<file path="src/rtl/ahb_req_arbiter_pkg.sv">
// Shared types and constants for the AHB request arbiter: transfer codes, FSM states,
// burst length and requester indices.
package ahb_req_arbiter_pkg;

  typedef enum logic [2:0] {
    XferNone   = 3'd0,
    XferIcache = 3'd1,
    XferDcache = 3'd2,
    XferPeriph = 3'd3
  } xfer_e;

  typedef enum logic [1:0] {
    StIdle,
    StIssue,
    StWait,
    StDone
  } state_e;

  localparam int unsigned BurstLen = 8;

  // Requester indices; also the bit positions in grant vectors.
  localparam logic [1:0] IdxI = 2'd0;
  localparam logic [1:0] IdxD = 2'd1;
  localparam logic [1:0] IdxP = 2'd2;

  function automatic xfer_e xfer_code(input logic [2:0] grant);
    xfer_e code;
    code = XferNone;
    unique case (1'b1)
      grant[0]: code = XferIcache;
      grant[1]: code = XferDcache;
      grant[2]: code = XferPeriph;
      default:  code = XferNone;
    endcase
    return code;
  endfunction

endpackage

</file>
<file path="src/rtl/ahb_req_arbiter_if.sv">
// Requester-side and AHB-master-side signals of the arbiter. The arbiter uses the slave
// view; the environment (requesters plus AHB master port) uses the master view.
interface ahb_req_arbiter_if;

  logic        ic_req;
  logic        dc_req;
  logic        pe_req;
  logic [31:0] ic_addr;
  logic [31:0] dc_addr;
  logic [31:0] pe_addr;
  logic        dc_write;
  logic        pe_write;
  logic [31:0] dc_wdata;
  logic [31:0] pe_wdata;
  logic        ic_ready;
  logic        dc_ready;
  logic        pe_ready;
  logic        ic_done;
  logic        dc_done;
  logic        pe_done;
  logic [31:0] rdata;
  logic        err;
  logic [31:0] m_addr;
  logic        m_write;
  logic [31:0] m_wdata;
  logic [2:0]  m_transfer;
  logic [31:0] m_rdata;
  logic        m_ready;

  modport slave (
    input  ic_req, dc_req, pe_req, ic_addr, dc_addr, pe_addr,
    input  dc_write, pe_write, dc_wdata, pe_wdata, m_rdata, m_ready,
    output ic_ready, dc_ready, pe_ready, ic_done, dc_done, pe_done,
    output rdata, err, m_addr, m_write, m_wdata, m_transfer
  );

  modport master (
    output ic_req, dc_req, pe_req, ic_addr, dc_addr, pe_addr,
    output dc_write, pe_write, dc_wdata, pe_wdata, m_rdata, m_ready,
    input  ic_ready, dc_ready, pe_ready, ic_done, dc_done, pe_done,
    input  rdata, err, m_addr, m_write, m_wdata, m_transfer
  );

endinterface

</file>
<file path="src/rtl/ahb_req_arbiter_rr_arbiter3.sv">
// Three-way round-robin selector: search starts at the requester after ptr (the last
// granted one) and wraps; grant is one-hot or zero when nothing requests.
module rr_arbiter3
  import ahb_req_arbiter_pkg::*;
(
  input  logic [2:0] req,
  input  logic [1:0] ptr,
  output logic [2:0] grant
);

  always_comb begin
    grant = 3'b000;
    case (ptr)
      IdxI: begin
        if      (req[1]) grant = 3'b010;
        else if (req[2]) grant = 3'b100;
        else if (req[0]) grant = 3'b001;
      end
      IdxD: begin
        if      (req[2]) grant = 3'b100;
        else if (req[0]) grant = 3'b001;
        else if (req[1]) grant = 3'b010;
      end
      default: begin
        if      (req[0]) grant = 3'b001;
        else if (req[1]) grant = 3'b010;
        else if (req[2]) grant = 3'b100;
      end
    endcase
  end

endmodule

</file>
<file path="src/rtl/ahb_req_arbiter.sv">
// Arbitrates I-cache, D-cache and peripheral-bridge requests onto one AHB master port,
// one transaction at a time, with a WAIT-state timeout that aborts with err.
module ahb_req_arbiter
  import ahb_req_arbiter_pkg::*;
#(
  parameter int unsigned TIMEOUT = 255
) (
  input logic              HCLK,
  input logic              HRESETn,
  ahb_req_arbiter_if.slave bus
);

  localparam logic [7:0] TmoLast   = 8'(TIMEOUT - 1);
  localparam logic [2:0] BeatLastI = 3'(BurstLen - 1);

  state_e      state_q, state_d;
  logic [2:0]  grant_q, grant_d;
  logic [1:0]  ptr_q, ptr_d;
  logic [31:0] addr_q, addr_d;
  logic [31:0] wdata_q, wdata_d;
  logic        write_q, write_d;
  logic        err_q, err_d;
  logic [2:0]  beat_q, beat_d;
  logic [7:0]  tmo_q, tmo_d;

  logic [2:0]  req_vec;
  logic [2:0]  rr_grant;
  logic [2:0]  ready_v;
  logic [2:0]  done_v;
  logic        last_beat;
  xfer_e       xfer;

  assign req_vec = {bus.pe_req, bus.dc_req, bus.ic_req};

  rr_arbiter3 u_rr (
    .req  (req_vec),
    .ptr  (ptr_q),
    .grant(rr_grant)
  );

  // Only the I-cache bursts; every other transfer is a single beat.
  assign last_beat = grant_q[0] ? (beat_q == BeatLastI) : 1'b1;

  always_comb begin
    state_d = state_q;
    grant_d = grant_q;
    ptr_d   = ptr_q;
    addr_d  = addr_q;
    wdata_d = wdata_q;
    write_d = write_q;
    err_d   = err_q;
    beat_d  = beat_q;
    tmo_d   = tmo_q;
    ready_v = 3'b000;
    done_v  = 3'b000;
    xfer    = XferNone;
    case (state_q)
      StIdle: begin
        if (|req_vec) begin
          grant_d = rr_grant;
          state_d = StIssue;
          if (rr_grant[0]) begin
            ptr_d   = IdxI;
            addr_d  = bus.ic_addr;
            write_d = 1'b0;
            wdata_d = '0;
          end else if (rr_grant[1]) begin
            ptr_d   = IdxD;
            addr_d  = bus.dc_addr;
            write_d = bus.dc_write;
            wdata_d = bus.dc_wdata;
          end else begin
            ptr_d   = IdxP;
            addr_d  = bus.pe_addr;
            write_d = bus.pe_write;
            wdata_d = bus.pe_wdata;
          end
        end
      end
      StIssue: begin
        xfer    = xfer_code(grant_q);
        beat_d  = '0;
        tmo_d   = '0;
        err_d   = 1'b0;
        state_d = StWait;
      end
      StWait: begin
        if (bus.m_ready) begin
          ready_v = grant_q;
          beat_d  = beat_q + 3'd1;
          tmo_d   = '0;
          if (last_beat) begin
            state_d = StDone;
            err_d   = 1'b0;
          end
        end else if (tmo_q == TmoLast) begin
          state_d = StDone;
          err_d   = 1'b1;
        end else begin
          tmo_d = tmo_q + 8'd1;
        end
      end
      StDone: begin
        done_v  = grant_q;
        state_d = StIdle;
      end
      default: state_d = StIdle;
    endcase
  end

  always_ff @(posedge HCLK or negedge HRESETn) begin
    if (!HRESETn) begin
      state_q <= StIdle;
      grant_q <= '0;
      ptr_q   <= IdxP;
      addr_q  <= '0;
      wdata_q <= '0;
      write_q <= 1'b0;
      err_q   <= 1'b0;
      beat_q  <= '0;
      tmo_q   <= '0;
    end else begin
      state_q <= state_d;
      grant_q <= grant_d;
      ptr_q   <= ptr_d;
      addr_q  <= addr_d;
      wdata_q <= wdata_d;
      write_q <= write_d;
      err_q   <= err_d;
      beat_q  <= beat_d;
      tmo_q   <= tmo_d;
    end
  end

  assign bus.ic_ready   = ready_v[0];
  assign bus.dc_ready   = ready_v[1];
  assign bus.pe_ready   = ready_v[2];
  assign bus.ic_done    = done_v[0];
  assign bus.dc_done    = done_v[1];
  assign bus.pe_done    = done_v[2];
  assign bus.err        = (state_q == StDone) & err_q;
  assign bus.rdata      = bus.m_rdata;
  assign bus.m_transfer = xfer;
  assign bus.m_addr     = addr_q;
  assign bus.m_write    = write_q;
  assign bus.m_wdata    = wdata_q;

endmodule
</file>
<file path="src/flat_wrapper.sv">
// flat-port wrapper written by rule: the top's interface ports become plain ports
module ahb_req_arbiter_flat import ahb_req_arbiter_pkg::*;
#(
  parameter int unsigned TIMEOUT = 255
)
  (HCLK, HRESETn, bus_ic_req, bus_dc_req, bus_pe_req, bus_ic_addr, bus_dc_addr, bus_pe_addr, bus_dc_write, bus_pe_write, bus_dc_wdata, bus_pe_wdata, bus_m_rdata, bus_m_ready, bus_ic_ready, bus_dc_ready, bus_pe_ready, bus_ic_done, bus_dc_done, bus_pe_done, bus_rdata, bus_err, bus_m_addr, bus_m_write, bus_m_wdata, bus_m_transfer);
  ahb_req_arbiter_if bus_i ();
  input logic HCLK;
  input logic HRESETn;
  input wire logic [$bits(bus_i.ic_req)-1:0] bus_ic_req;
  input wire logic [$bits(bus_i.dc_req)-1:0] bus_dc_req;
  input wire logic [$bits(bus_i.pe_req)-1:0] bus_pe_req;
  input wire logic [$bits(bus_i.ic_addr)-1:0] bus_ic_addr;
  input wire logic [$bits(bus_i.dc_addr)-1:0] bus_dc_addr;
  input wire logic [$bits(bus_i.pe_addr)-1:0] bus_pe_addr;
  input wire logic [$bits(bus_i.dc_write)-1:0] bus_dc_write;
  input wire logic [$bits(bus_i.pe_write)-1:0] bus_pe_write;
  input wire logic [$bits(bus_i.dc_wdata)-1:0] bus_dc_wdata;
  input wire logic [$bits(bus_i.pe_wdata)-1:0] bus_pe_wdata;
  input wire logic [$bits(bus_i.m_rdata)-1:0] bus_m_rdata;
  input wire logic [$bits(bus_i.m_ready)-1:0] bus_m_ready;
  output wire logic [$bits(bus_i.ic_ready)-1:0] bus_ic_ready;
  output wire logic [$bits(bus_i.dc_ready)-1:0] bus_dc_ready;
  output wire logic [$bits(bus_i.pe_ready)-1:0] bus_pe_ready;
  output wire logic [$bits(bus_i.ic_done)-1:0] bus_ic_done;
  output wire logic [$bits(bus_i.dc_done)-1:0] bus_dc_done;
  output wire logic [$bits(bus_i.pe_done)-1:0] bus_pe_done;
  output wire logic [$bits(bus_i.rdata)-1:0] bus_rdata;
  output wire logic [$bits(bus_i.err)-1:0] bus_err;
  output wire logic [$bits(bus_i.m_addr)-1:0] bus_m_addr;
  output wire logic [$bits(bus_i.m_write)-1:0] bus_m_write;
  output wire logic [$bits(bus_i.m_wdata)-1:0] bus_m_wdata;
  output wire logic [$bits(bus_i.m_transfer)-1:0] bus_m_transfer;
  assign bus_i.ic_req = bus_ic_req;
  assign bus_i.dc_req = bus_dc_req;
  assign bus_i.pe_req = bus_pe_req;
  assign bus_i.ic_addr = bus_ic_addr;
  assign bus_i.dc_addr = bus_dc_addr;
  assign bus_i.pe_addr = bus_pe_addr;
  assign bus_i.dc_write = bus_dc_write;
  assign bus_i.pe_write = bus_pe_write;
  assign bus_i.dc_wdata = bus_dc_wdata;
  assign bus_i.pe_wdata = bus_pe_wdata;
  assign bus_i.m_rdata = bus_m_rdata;
  assign bus_i.m_ready = bus_m_ready;
  assign bus_ic_ready = bus_i.ic_ready;
  assign bus_dc_ready = bus_i.dc_ready;
  assign bus_pe_ready = bus_i.pe_ready;
  assign bus_ic_done = bus_i.ic_done;
  assign bus_dc_done = bus_i.dc_done;
  assign bus_pe_done = bus_i.pe_done;
  assign bus_rdata = bus_i.rdata;
  assign bus_err = bus_i.err;
  assign bus_m_addr = bus_i.m_addr;
  assign bus_m_write = bus_i.m_write;
  assign bus_m_wdata = bus_i.m_wdata;
  assign bus_m_transfer = bus_i.m_transfer;
  ahb_req_arbiter #(.TIMEOUT(TIMEOUT)) u_core (.HCLK(HCLK), .HRESETn(HRESETn), .bus(bus_i));
endmodule
</file>
<file path="config.mk">
export PLATFORM = asap7
export DESIGN_NAME = ahb_req_arbiter_flat
export DESIGN_NICKNAME = d
export VERILOG_FILES = /design/src/rtl/ahb_req_arbiter_pkg.sv /design/src/rtl/ahb_req_arbiter_if.sv /design/src/rtl/ahb_req_arbiter_rr_arbiter3.sv /design/src/rtl/ahb_req_arbiter.sv /design/src/flat_wrapper.sv
export SDC_FILE = /design/constraint.sdc
export NUM_CORES = 1
export LEC_CHECK = 0
export ABC_AREA = 1
export BUFFER_PORTS_ARGS = -buffer_cell BUFx2_ASAP7_75t_R
export CORE_MARGIN = 1
export CORE_UTILIZATION = 45
export CORNER = TC
export DETAILED_ROUTE_END_ITERATION = 10
export PLACE_DENSITY = 0.79
export SYNTH_ARGS = -nofsm -noshare
export SYNTH_HDL_FRONTEND = slang
export SYNTH_SLANG_ARGS = --single-unit
</file>
<file path="constraint.sdc">
# times in ps, capacitances in fF
create_clock -name HCLK -period 230 [get_ports HCLK]
set_input_delay 23 -clock HCLK [delete_from_list [all_inputs] [get_ports HCLK]]
set_output_delay 23 -clock HCLK [all_outputs]
set_load 1 [all_outputs]
</file>
==> results.ini, run 1 <==
[route]
drc = 0
top_layer_used = M6
drtPass1Iterations = 4
routed_wl_microns = 2800
avgRoutedWirePerCell_microns = 2.05
viasPerCell = 6.37
route.m3.wl_microns = 1370
wl_m4_microns = 393
vias = 8691
drt_iter0_markers = 165
ant_nets = 0
routedLengthm2_microns = 827

[logic_synthesis]
ys_seq_area_frac = 0.364
postSynthAreaPerCell_sq_um = 0.124
yosys.area.top_type_share = 0.364
synth_cell_types = 32
synthesis.instances = 696
async_flop_share = 1.00
yosysWarnings = 1
synthTopCellsByCount = 141 x NAND2x1, 113 x OAI21x1, 87 x INVx1
ys.flop_type = DFFASRHQNx1
synth_most_common_cell = NAND2x1
synth_seq_cells = 83
synth_top_area_cell = DFFASRHQNx1
netlist_top_cells_area = DFFASRHQNx1 36%, OAI21x1 15%, NAND2x1 14%
syn_area_sq_um = 86.4

[timing]
finalWorstSetupSlack_ps = -35.3
fin_crit_ps = 265
hold_slack_ps = 3.29
skew_ps = 4.89
fmax_mhz = 3770
fin_setup_tns_ps = -2323
hold_viol = 0
setup_viol = 88
period_share = 1.15
tightest_slew_ps = 90.9
slew_viol_final = 0
relSlewSlack = 0.716
rsz0062_at_grt = yes

[floorplan]
io-pin-count = 307
die_h_microns = 15.9
core_region_area_sq_um = 190
initial_core_util = 0.454
fp.dieW_microns = 15.9
rows = 51
dieArea_sq_um = 252

[critical_path]
path_delay_family = simple AND/OR/NAND/NOR gates
start_kind = flop
setup.worst_path.class = reg2reg
slowest_delay_ps = 66
crit_slowest_cell = DFFASRHQNx1
endpoint_kind = flop
crit_chain = BUFx3 > AND3x4 > INVx5 > NAND2x2 > BUFx6f > BUFx12f > AND2x4 > OAI21x1 > NAND2x1
cp_max_fo = 6
cp.arrival_ps = 313
required_ps = 278
critPathBufInv = 4

[place]
placed_area_sq_um = 111
hpwl_microns = 1620
place.gp.congestion = 0.558
io_buffers = 241

[clock_tree]
cts_root_buf = BUFx4
clock_latency_ps = 67
cts.sinks = 83
cts_tree = built
clock_path_buffers = 2
htreeDepth = 3
clkTransAtPathRegs_ps = 29
numCtsBuffers = 9

[grt]
grt_pass1_wl_microns = 4220
grt_overflow_total = 0
grt_pass1_vias = 8456
grt_max_degree = 48
grt_use_total = 0.134

[layout]
final_cell_area_sq_um = 141
final_layout_size_suffix_gt1_frac = 0.536
antenna_cells = 0
area.growth.synth_to_final_pct = 63.0
final_nets = 1457
n_fill_cell = 839

[power_and_ir_drop]
p_per_area_nw_per_um2 = 23800
peakVddDrop_uv = 7570
p_leak_nw = 122

[job]
drv_cap = 0

[status]
outcome = finished, violations left
violations = setup timing

[worst_hold_path]
hp-class = in2reg

worst reg2reg max path: stages (launching register included):
cell and delay (ps):
DFFASRHQNx1 66, BUFx3 24, AND3x4 30, INVx5 12
NAND2x2 22, BUFx6f 28, BUFx12f 20, AND2x4 20
OAI21x1 10, NAND2x1 15
path summary, 6_finish.rpt:
| check | cells past startpoint | slack, ps | startpoint | end |
|---|---|---|---|---|
| worst max-delay path | 9 | -35 | u_core.ptr_q[1] | u_core.bus.m_addr[17] |
| worst min-delay path | 5 | 3 | bus_pe_addr[28] | u_core.bus.m_addr[28] |
| worst max register to register | 9 | -35 | u_core.ptr_q[1] | u_core.bus.m_addr[17] |
| worst min register to register | 1 | 56 | u_core.err_q | u_core.err_q |
| max in group asynchronous | 5 | 157 | HRESETn | u_core.bus.m_addr[11] |
| min in group asynchronous | 5 | 23 | HRESETn | u_core.ptr_q[1] |
routing by layer:
layer | GRT usage | vias up
M1 | - | 3214
M2 | 0.269 | 4486
M3 | 0.277 | 770
M4 | 0.0472 | 213
M5 | 0.0623 | 8
M6 | 0.00153 | 0
M7 | 0 | -
what timing repair did:
action                                  CTS  global route
resized for setup                       105            37
endpoints found under the setup margin   84            91
pin swaps                                52            59
hold buffers                            201             3
gates cloned                             19             5
setup buffers                            23             7
endpoints found under the hold margin    86             3
cell usage in the layout (no fill, tap or decap), types with 14 or more instances in the layout:
cell type    count
TIEHIx1         83
DFFASRHQNx1     83
BUFx12f         29
INVx1           83
NAND2x1        123
BUFx6f          27
NAND2x2         20
OAI21x1        113
BUFx3           36
AND2x4          24
BUFx2          440
AND3x1          37
OA21x2          37
AO21x1          38
AND2x2          14
cell type report:
type | instances | area, sq um | share of cell area
clock buffer | 9 | 0.919 | 0.00652
clock inverter | 7 | 0.962 | 0.00683
inverter | 91 | 4.24 | 0.0301
multi-input combinational | 445 | 47.2 | 0.335
sequential | 83 | 31.5 | 0.223
tap | 102 | 2.97 | 0.0211
tie | 84 | 3.67 | 0.0261
timing repair buffer | 543 | 49.5 | 0.351
through the flow:
| stage | instances | util | power [W] | worst slack [ps] |
|---|---|---|---|---|
| global route | 1364 | 0.740 | 0.00346 | -43.5 |
| global placement | 1095 | 0.584 | 0.00253 | -21.0 |
| detailed placement | 1095 | 0.584 | 0.00254 | -23.6 |
| CTS | 1354 | 0.724 | 0.00322 | -32.8 |
| floorplan | 778 | - | 0.00217 | -21.1 |
| finish | 1364 | 0.740 | 0.00335 | -35.3 |
report_power, final:
group / internal [W] / switching, W
clock: 0.0000910 / 0.000177
combinational: 0.00119 / 0.00116
sequential: 0.000658 / 0.0000770
total: 0.00193 / 0.00141
registers in the layout, summed over array words and instances (netlist names), 2 cells and up:
signal              count
u_core.bus.m_addr      32
u_core.grant_q          2
u_core.tmo_q            8
u_core.state_q          2
u_core.beat_q           3
u_core.bus.m_wdata     32
u_core.ptr_q            2
kinds of logic (layout without fill, tap and decap cells):
kind of cell    after synthesis  count (layout)  synth area share
buf+inv                     166             650             0.120
flops                        83              83             0.364
simple gates                243             243             0.257
other cells                   2              84           0.00101
xor+xnor                      4               4           0.00742
compound gates              198             198             0.250
Note: power is estimated with default switching activity, not from simulation.
==> run 2: changes to the inputs <==
ABC_AREA = 0   (was 1)
CORE_UTILIZATION = 43   (was 45)
PLACE_DENSITY = 0.78   (was 0.79)
==> run 2 against run 1 <==
The run still ends with setup timing unresolved. Clock skew fell by 1.0 ps. Combinational power down 30%. Hold slack lost 1.4 ps. Routed wire length shrank 15%. Final area down 20%. Non-clock buffer count decreased by 101. Clock-buffer cell count is 5 higher. Maximum frequency up 1.2%.
==> results.ini, run 2 <==
[logic_synthesis]
synth_top_area_cell = DFFASRHQNx1
netlist_top_cells_area = DFFASRHQNx1 42%, OA211x2 11%, AO21x1 8.7%
syn_area_sq_um = 74.1  ; -14%
synth_xor_area_frac = 0.00649  ; -0.000926
synthesis.instances = 520  ; -25%
postSynthAreaPerCell_sq_um = 0.142  ; +15%
ys_seq_area_frac = 0.425  ; +0.0607
synth_cell_types = 33  ; +3.1%
synth_most_common_cell = DFFASRHQNx1
async_flop_share = 1.00  ; unchanged
synth-compound-area-share = 0.360  ; +0.109
yosysWarnings = 1  ; unchanged
synth-simple-area-share = 0.0626  ; -0.195
synth_fa_ha_area_frac = 0  ; unchanged
synth_comb_area_leader = compound AO/OA/AOI/OAI gates
synthTopCellsByCount = 83 x DFFASRHQNx1, 78 x INVx1, 74 x AO21x1
yosys.area.top_type_share = 0.425  ; +0.0607
ys.flop_type = DFFASRHQNx1
synth_seq_cells = 83  ; unchanged

[timing]
finalWorstSetupSlack_ps = -32.0  ; +3.22 ps
fin_setup_tns_ps = -1670  ; +654 ps
tightest_slew_ps = 138  ; +46.9 ps
rsz0062_at_grt = yes
fin_crit_ps = 262  ; -3.22 ps
skew_ps = 3.86  ; -1.03 ps
slew_viol_final = 0  ; unchanged
relSlewSlack = 0.570  ; -0.146
fmax_mhz = 3820  ; +1.2%
period_share = 1.14  ; -0.0140
setup_viol = 82  ; -6.8%
hold_viol = 0  ; unchanged

[layout]
final_nets = 1174  ; -19%
final_layout_size_suffix_gt1_frac = 0.619  ; +0.0833
area.growth.synth_to_final_pct = 52.2
mostFrequentLayoutCell = BUFx2
antenna_cells = 0  ; unchanged
final_cell_mix = 352 x BUFx2, 83 x DFFASRHQNx1, 83 x TIEHIx1

[floorplan]
fp.dieW_microns = 15.1  ; -4.6%
rows = 48  ; -5.9%
core_region_area_sq_um = 169  ; -11%
io-pin-count = 307  ; unchanged
initial_core_util = 0.437  ; -0.0167
dieArea_sq_um = 229  ; -9.1%
die_h_microns = 15.1  ; -4.6%

[critical_path]
cp_max_fo = 5  ; -1
r2r-start = u_core.ptr_q[1]
cp_common_cell = BUFx3
crit_path_end = bus_ic_ready
setup.worst_path.class = reg2out
startpoint = u_core.state_q[0]
start_kind = flop
regToRegEndpoint = u_core.bus.m_addr[14]
endpoint_kind = output pin
required_ps = 207  ; -71 ps
crit_chain = BUFx3 > INVx3 > OR3x2 > NOR2x1 > BUFx3
reg2reg_slack_ps = -29  ; +6 ps
crit_slowest_cell = DFFASRHQNx1
slowest_delay_ps = 64  ; -2 ps
reg2regPathDepth = 7  ; -2
cp.arrival_ps = 239  ; -74 ps

[route]
vias = 7515  ; -14%
drc = 0  ; unchanged
drtPass1Iterations = 4  ; unchanged
ant_nets = 0  ; unchanged
avgRoutedWirePerCell_microns = 2.20  ; +7.5%
drt_iter0_markers = 243  ; +47%
routed_wl_microns = 2370  ; -15%
viasPerCell = 6.99  ; +9.7%

[power_and_ir_drop]
power_w = 0.00263  ; -22%
p_leak_nw = 89.7  ; -26%
p_per_area_nw_per_um2 = 23300  ; -2.0%
peakVddDrop_uv = 6230  ; -18%

[clock_tree]
htreeDepth = 3  ; unchanged
clock_path_buffers = 2  ; unchanged
cts.sinks = 83  ; unchanged
clock_latency_ps = 64  ; -3 ps
numCtsBuffers = 9  ; unchanged
clkTransAtPathRegs_ps = 27  ; -3 ps
cts_tree = built
cts_root_buf = BUFx4

[grt]
grt_pass1_vias = 6887  ; -19%
grt_use_total = 0.120  ; -0.0136
grt_pass1_wl_microns = 3500  ; -17%
grt_overflow_total = 0  ; unchanged
grt_max_degree = 47  ; -2.1%

[status]
outcome = finished, violations left
violations = setup timing

[place]
hpwl_microns = 1550  ; -4.2%
place.gp.congestion = 0.575  ; +3.0%
io_buffers = 241  ; unchanged

[job]
drv_cap = 0  ; unchanged

[worst_hold_path]
hp-class = in2reg

[run 2: cell count changes after synthesis, sizes merged, moves of 4 or more]
cell / change
AO21: +36
AO222: +32
AO22: +33
AND3: -30
NOR2: -4
BUF: +7
NAND2: -137
OA211: +67
INV: -13
OAI21: -108
AND2: -30
OA21: -36
[run 2: worst max-delay path: cells and delay by family (launching register included)]
family	cells	cell delay, ps
flops	1	64
simple gates	2	57
buf+inv	3	54
[run 2: area by class of cell]
class                           count  area [sq um]
Inverter                           78          3.47
Clock buffer                       14          1.68
Multi-Input combinational cell    276          32.7
Fill cell                         809          56.6
Timing Repair Buffer              442          36.8
Sequential cell                    83          31.5
Clock inverter                      2         0.175
Tie cell                           84          3.67
Tap cell                           96          2.80
[run 2: timing repair]
item	in CTS	in global routing
endpoints found under the setup margin	81	84
gates resized for setup	62	13
pin swaps	50	22
setup buffers	17	6
hold endpoints to repair	150	10
gates cloned	12	2
hold buffers	108	10
[run 2: kinds of logic (layout without fill, tap and decap cells)]
family                    count (synthesis)  after routing
AOI/OAI and AO/OA                       223            223
buffers and inverters                   160            536
DFF                                      83             83
and+or+nand+nor                          49             50
xor gates and xnor gates                  3              3
other                                     2             84
[run 2: metal layers]
layer	share of wire	global-route usage	vias to the layer above	routed length (microns)
M4	0.15	0.0444	212	349
M3	0.46	0.232	743	1100
M7	0	0	-	0
M5	0.083	0.0586	12	196
M2	0.31	0.257	3863	726
M6	0.00084	0.00168	0	2
M1	-	-	2685	-
[run 2: report_power, final]
part	internal (W)	total (W)	switching [W]
Sequential	0.000639	0.000706	0.0000671
Clock	0.000137	0.000287	0.000149
Combinational	0.000912	0.00163	0.000722
Total	0.00169	0.00263	0.000938
[run 2: worst min path at each step]
stage | startpoint | to | cells after the start
after floorplan | HRESETn | u_core.ptr_q[1] | 0
after global placement | bus_m_rdata[13] | bus_rdata[13] | 0
after detailed placement | bus_m_rdata[13] | bus_rdata[13] | 0
after CTS | bus_pe_addr[10] | u_core.bus.m_addr[10] | 3
after global routing | bus_pe_addr[21] | u_core.bus.m_addr[21] | 3
final | bus_pe_addr[21] | u_core.bus.m_addr[21] | 3
[run 2: stage by stage]
stage	util	instances	hold slack, ps	setup slack, ps	area (sq um)
after detailed placement	0.568	909	46.0	-9.39	96.2
after global placement	0.568	909	46.0	-7.28	96.2
after floorplan	-	602	-3.67	-25.3	79.0
final	0.666	1075	1.84	-32.0	113
after global routing	0.666	1075	0.104	-40.4	113
after CTS	0.652	1058	0.0758	-35.3	110
==> run 3: changes to the inputs <==
==> constraint.sdc (replaced) <==
# times in ps, capacitances in fF
create_clock -name HCLK -period 230 [get_ports HCLK]
set_input_delay 46 -clock HCLK [delete_from_list [all_inputs] [get_ports HCLK]]
set_output_delay 46 -clock HCLK [all_outputs]
set_load 1 [all_outputs]
==> run 3 against run 2 <==
The run still ends with setup timing unresolved. Clock-buffer cell count stayed put. Sequential share of layout area is 1.6 points higher. Hold slack better by 2.7 ps. Power is 2.6% higher. Worst setup slack worse by 24 ps. Clock skew is 0.97 ps higher. Register-to-register slack worse by 6 ps. Sequential power is 0.6% lower. Routed wire length is 5.7% lower. Cell count is 8.7% lower. Die area stayed put. Highest routed layer unchanged.
==> results.ini, run 3 (synthesis results as in run 2) <==
[status]
outcome = finished, violations left
violations = setup timing

[place]
dp_slack_ps = -17.7  ; -8.29 ps
io_buffers = 241  ; unchanged
place.gp.congestion = 0.583  ; +1.4%
hpwl_microns = 1540  ; -0.41%

[critical_path]
setup.worst_path.class = reg2out
reg2reg_slack_ps = -35  ; -6 ps
regToRegEndpoint = u_core.bus.m_addr[15]
cp.arrival_ps = 240  ; about the same
required_ps = 184  ; -23 ps
reg2regPathDepth = 7  ; unchanged
r2r-start = u_core.ptr_q[0]
start_kind = flop
endpoint_kind = output pin
cp_max_fo = 5  ; unchanged

[layout]
mostFrequentLayoutCell = BUFx2
n_fill_cell = 908  ; +12%
final_cell_mix = 249 x BUFx2, 83 x DFFASRHQNx1, 83 x TIEHIx1
regArea_sq_um = 31.5  ; unchanged
final_nets = 1080  ; -8.0%
antenna_cells = 0  ; unchanged
multi_input_area_sq_um = 32.6  ; -0.27%
postLayoutCoreUtil = 0.629  ; -0.0371
area.growth.synth_to_final_pct = 43.8
final_layout_size_suffix_gt1_frac = 0.591  ; -0.0280

[timing]
hold_viol = 0  ; unchanged
period_share = 1.24  ; +0.103
hold_slack_ps = 4.57  ; +2.74 ps
rsz0062_at_grt = yes
finalWorstSetupSlack_ps = -55.8  ; -23.8 ps
relSlewSlack = 0.744  ; +0.174
skew_ps = 4.83  ; +0.971 ps
setup_viol = 80  ; -2.4%
fin_crit_ps = 286  ; +23.8 ps
fmax_mhz = 3500  ; -8.3%
slew_viol_final = 0  ; unchanged
tightest_slew_ps = 82.0  ; -55.7 ps

[power_and_ir_drop]
p_per_area_nw_per_um2 = 25300  ; +8.7%
peakVddDrop_uv = 6520  ; +4.6%
power_w = 0.00270  ; +2.6%
p_leak_nw = 85.3  ; -5.0%

[grt]
grt_pass1_wl_microns = 3300  ; -5.7%
grt_overflow_total = 0  ; unchanged
grt_use_total = 0.115  ; -0.00578
grt_max_degree = 56  ; +19%
grt_pass1_vias = 6271  ; -8.9%

[floorplan]
core_region_area_sq_um = 169  ; unchanged
rows = 48  ; unchanged
die_h_microns = 15.1  ; unchanged
io-pin-count = 307  ; unchanged
initial_core_util = 0.437  ; unchanged
dieArea_sq_um = 229  ; unchanged
fp.dieW_microns = 15.1  ; unchanged

[route]
drt_iter0_markers = 257  ; +5.8%
avgRoutedWirePerCell_microns = 2.28  ; +3.4%
ant_nets = 0  ; unchanged
viasPerCell = 7.24  ; +3.5%
vias = 7100  ; -5.5%
drtPass1Iterations = 4  ; unchanged
routed_wl_microns = 2240  ; -5.7%
drc = 0  ; unchanged

[clock_tree]
clkTransAtPathRegs_ps = 26  ; about the same
clock_latency_ps = 65  ; about the same
clock_path_buffers = 2  ; unchanged
cts.sinks = 83  ; unchanged
cts_tree = built
numCtsBuffers = 9  ; unchanged
htreeDepth = 3  ; unchanged
cts_root_buf = BUFx4

[worst_hold_path]
holdCritStartpoint = bus_ic_addr[22]
hp-class = in2reg
min_path_cells = 2  ; -1
hold_end = u_core.bus.m_addr[22]

[job]
drv_cap = 0  ; unchanged

run 3: worst max-delay path by stage:
stage | cells after the start | startpoint | to | slack [ps]
2_1_floorplan | 5 | u_core.state_q[0] | u_core.tmo_q[4] | -25
3_5_place_dp | 6 | u_core.ptr_q[0] | u_core.bus.m_addr[2] | -18
5_1_grt | 5 | u_core.state_q[0] | bus_pe_ready | -65
6_report | 5 | u_core.state_q[0] | bus_m_transfer[0] | -56
4_1_cts | 5 | u_core.state_q[0] | bus_pe_ready | -60
3_3_place_gp | 5 | u_core.ptr_q[1] | u_core.bus.m_addr[0] | -18
run 3: timing repair:
item,CTS,global route
endpoints found under the setup margin,85,84
resized for setup,87,16
pin swaps,55,34
hold endpoints to repair,8,14
cloned,19,0
setup buffers,15,4
hold buffers,3,14
run 3: area by class of cell:
class | instances | share of cell area
Sequential cell | 83 | 0.295
Tap cell | 96 | 0.0263
Clock inverter | 2 | 0.00151
Clock buffer | 14 | 0.0174
Timing Repair Buffer | 348 | 0.286
Multi-Input combinational cell | 276 | 0.306
Tie cell | 84 | 0.0345
Inverter | 78 | 0.0326
run 3: through the flow:
| stage | instance area, sq um | instances | TNS, ps |
|---|---|---|---|
| finish | 106 | 981 | -2202 |
| global route | 106 | 981 | -2533 |
| CTS | 104 | 963 | -2115 |
| detailed placement | 96.4 | 910 | -995 |
| global placement | 96.4 | 910 | -838 |
| floorplan | 79.0 | 602 | -539 |
run 3: critical path: stages, from the launching register on:
cell and delay (ps):
DFFASRHQNx1 67, BUFx6f 25, INVx4 8, BUFx4f 18, OA211x2 37, BUFx3 19
run 3: per-layer routing:
| metal | global-route usage | up-vias | routed length [microns] | share of wire |
|---|---|---|---|---|
| M7 | 0 | - | 0 | 0 |
| M5 | 0.0501 | 12 | 153 | 0.068 |
| M3 | 0.205 | 700 | 982 | 0.44 |
| M4 | 0.0470 | 191 | 352 | 0.16 |
| M1 | - | 2497 | - | - |
| M6 | 0.00168 | 0 | 2 | 0.00089 |
| M2 | 0.264 | 3700 | 745 | 0.33 |
run 3: power by group:
| part | total [W] | switching, W | internal, W | leakage [nW] |
|---|---|---|---|---|
| logic | 0.00169 | 0.000736 | 0.000955 | 69.1 |
| registers | 0.000702 | 0.0000630 | 0.000639 | 13.6 |
| clock network | 0.000302 | 0.000148 | 0.000154 | 2.58 |
| total | 0.00270 | 0.000947 | 0.00175 | 85.3 |
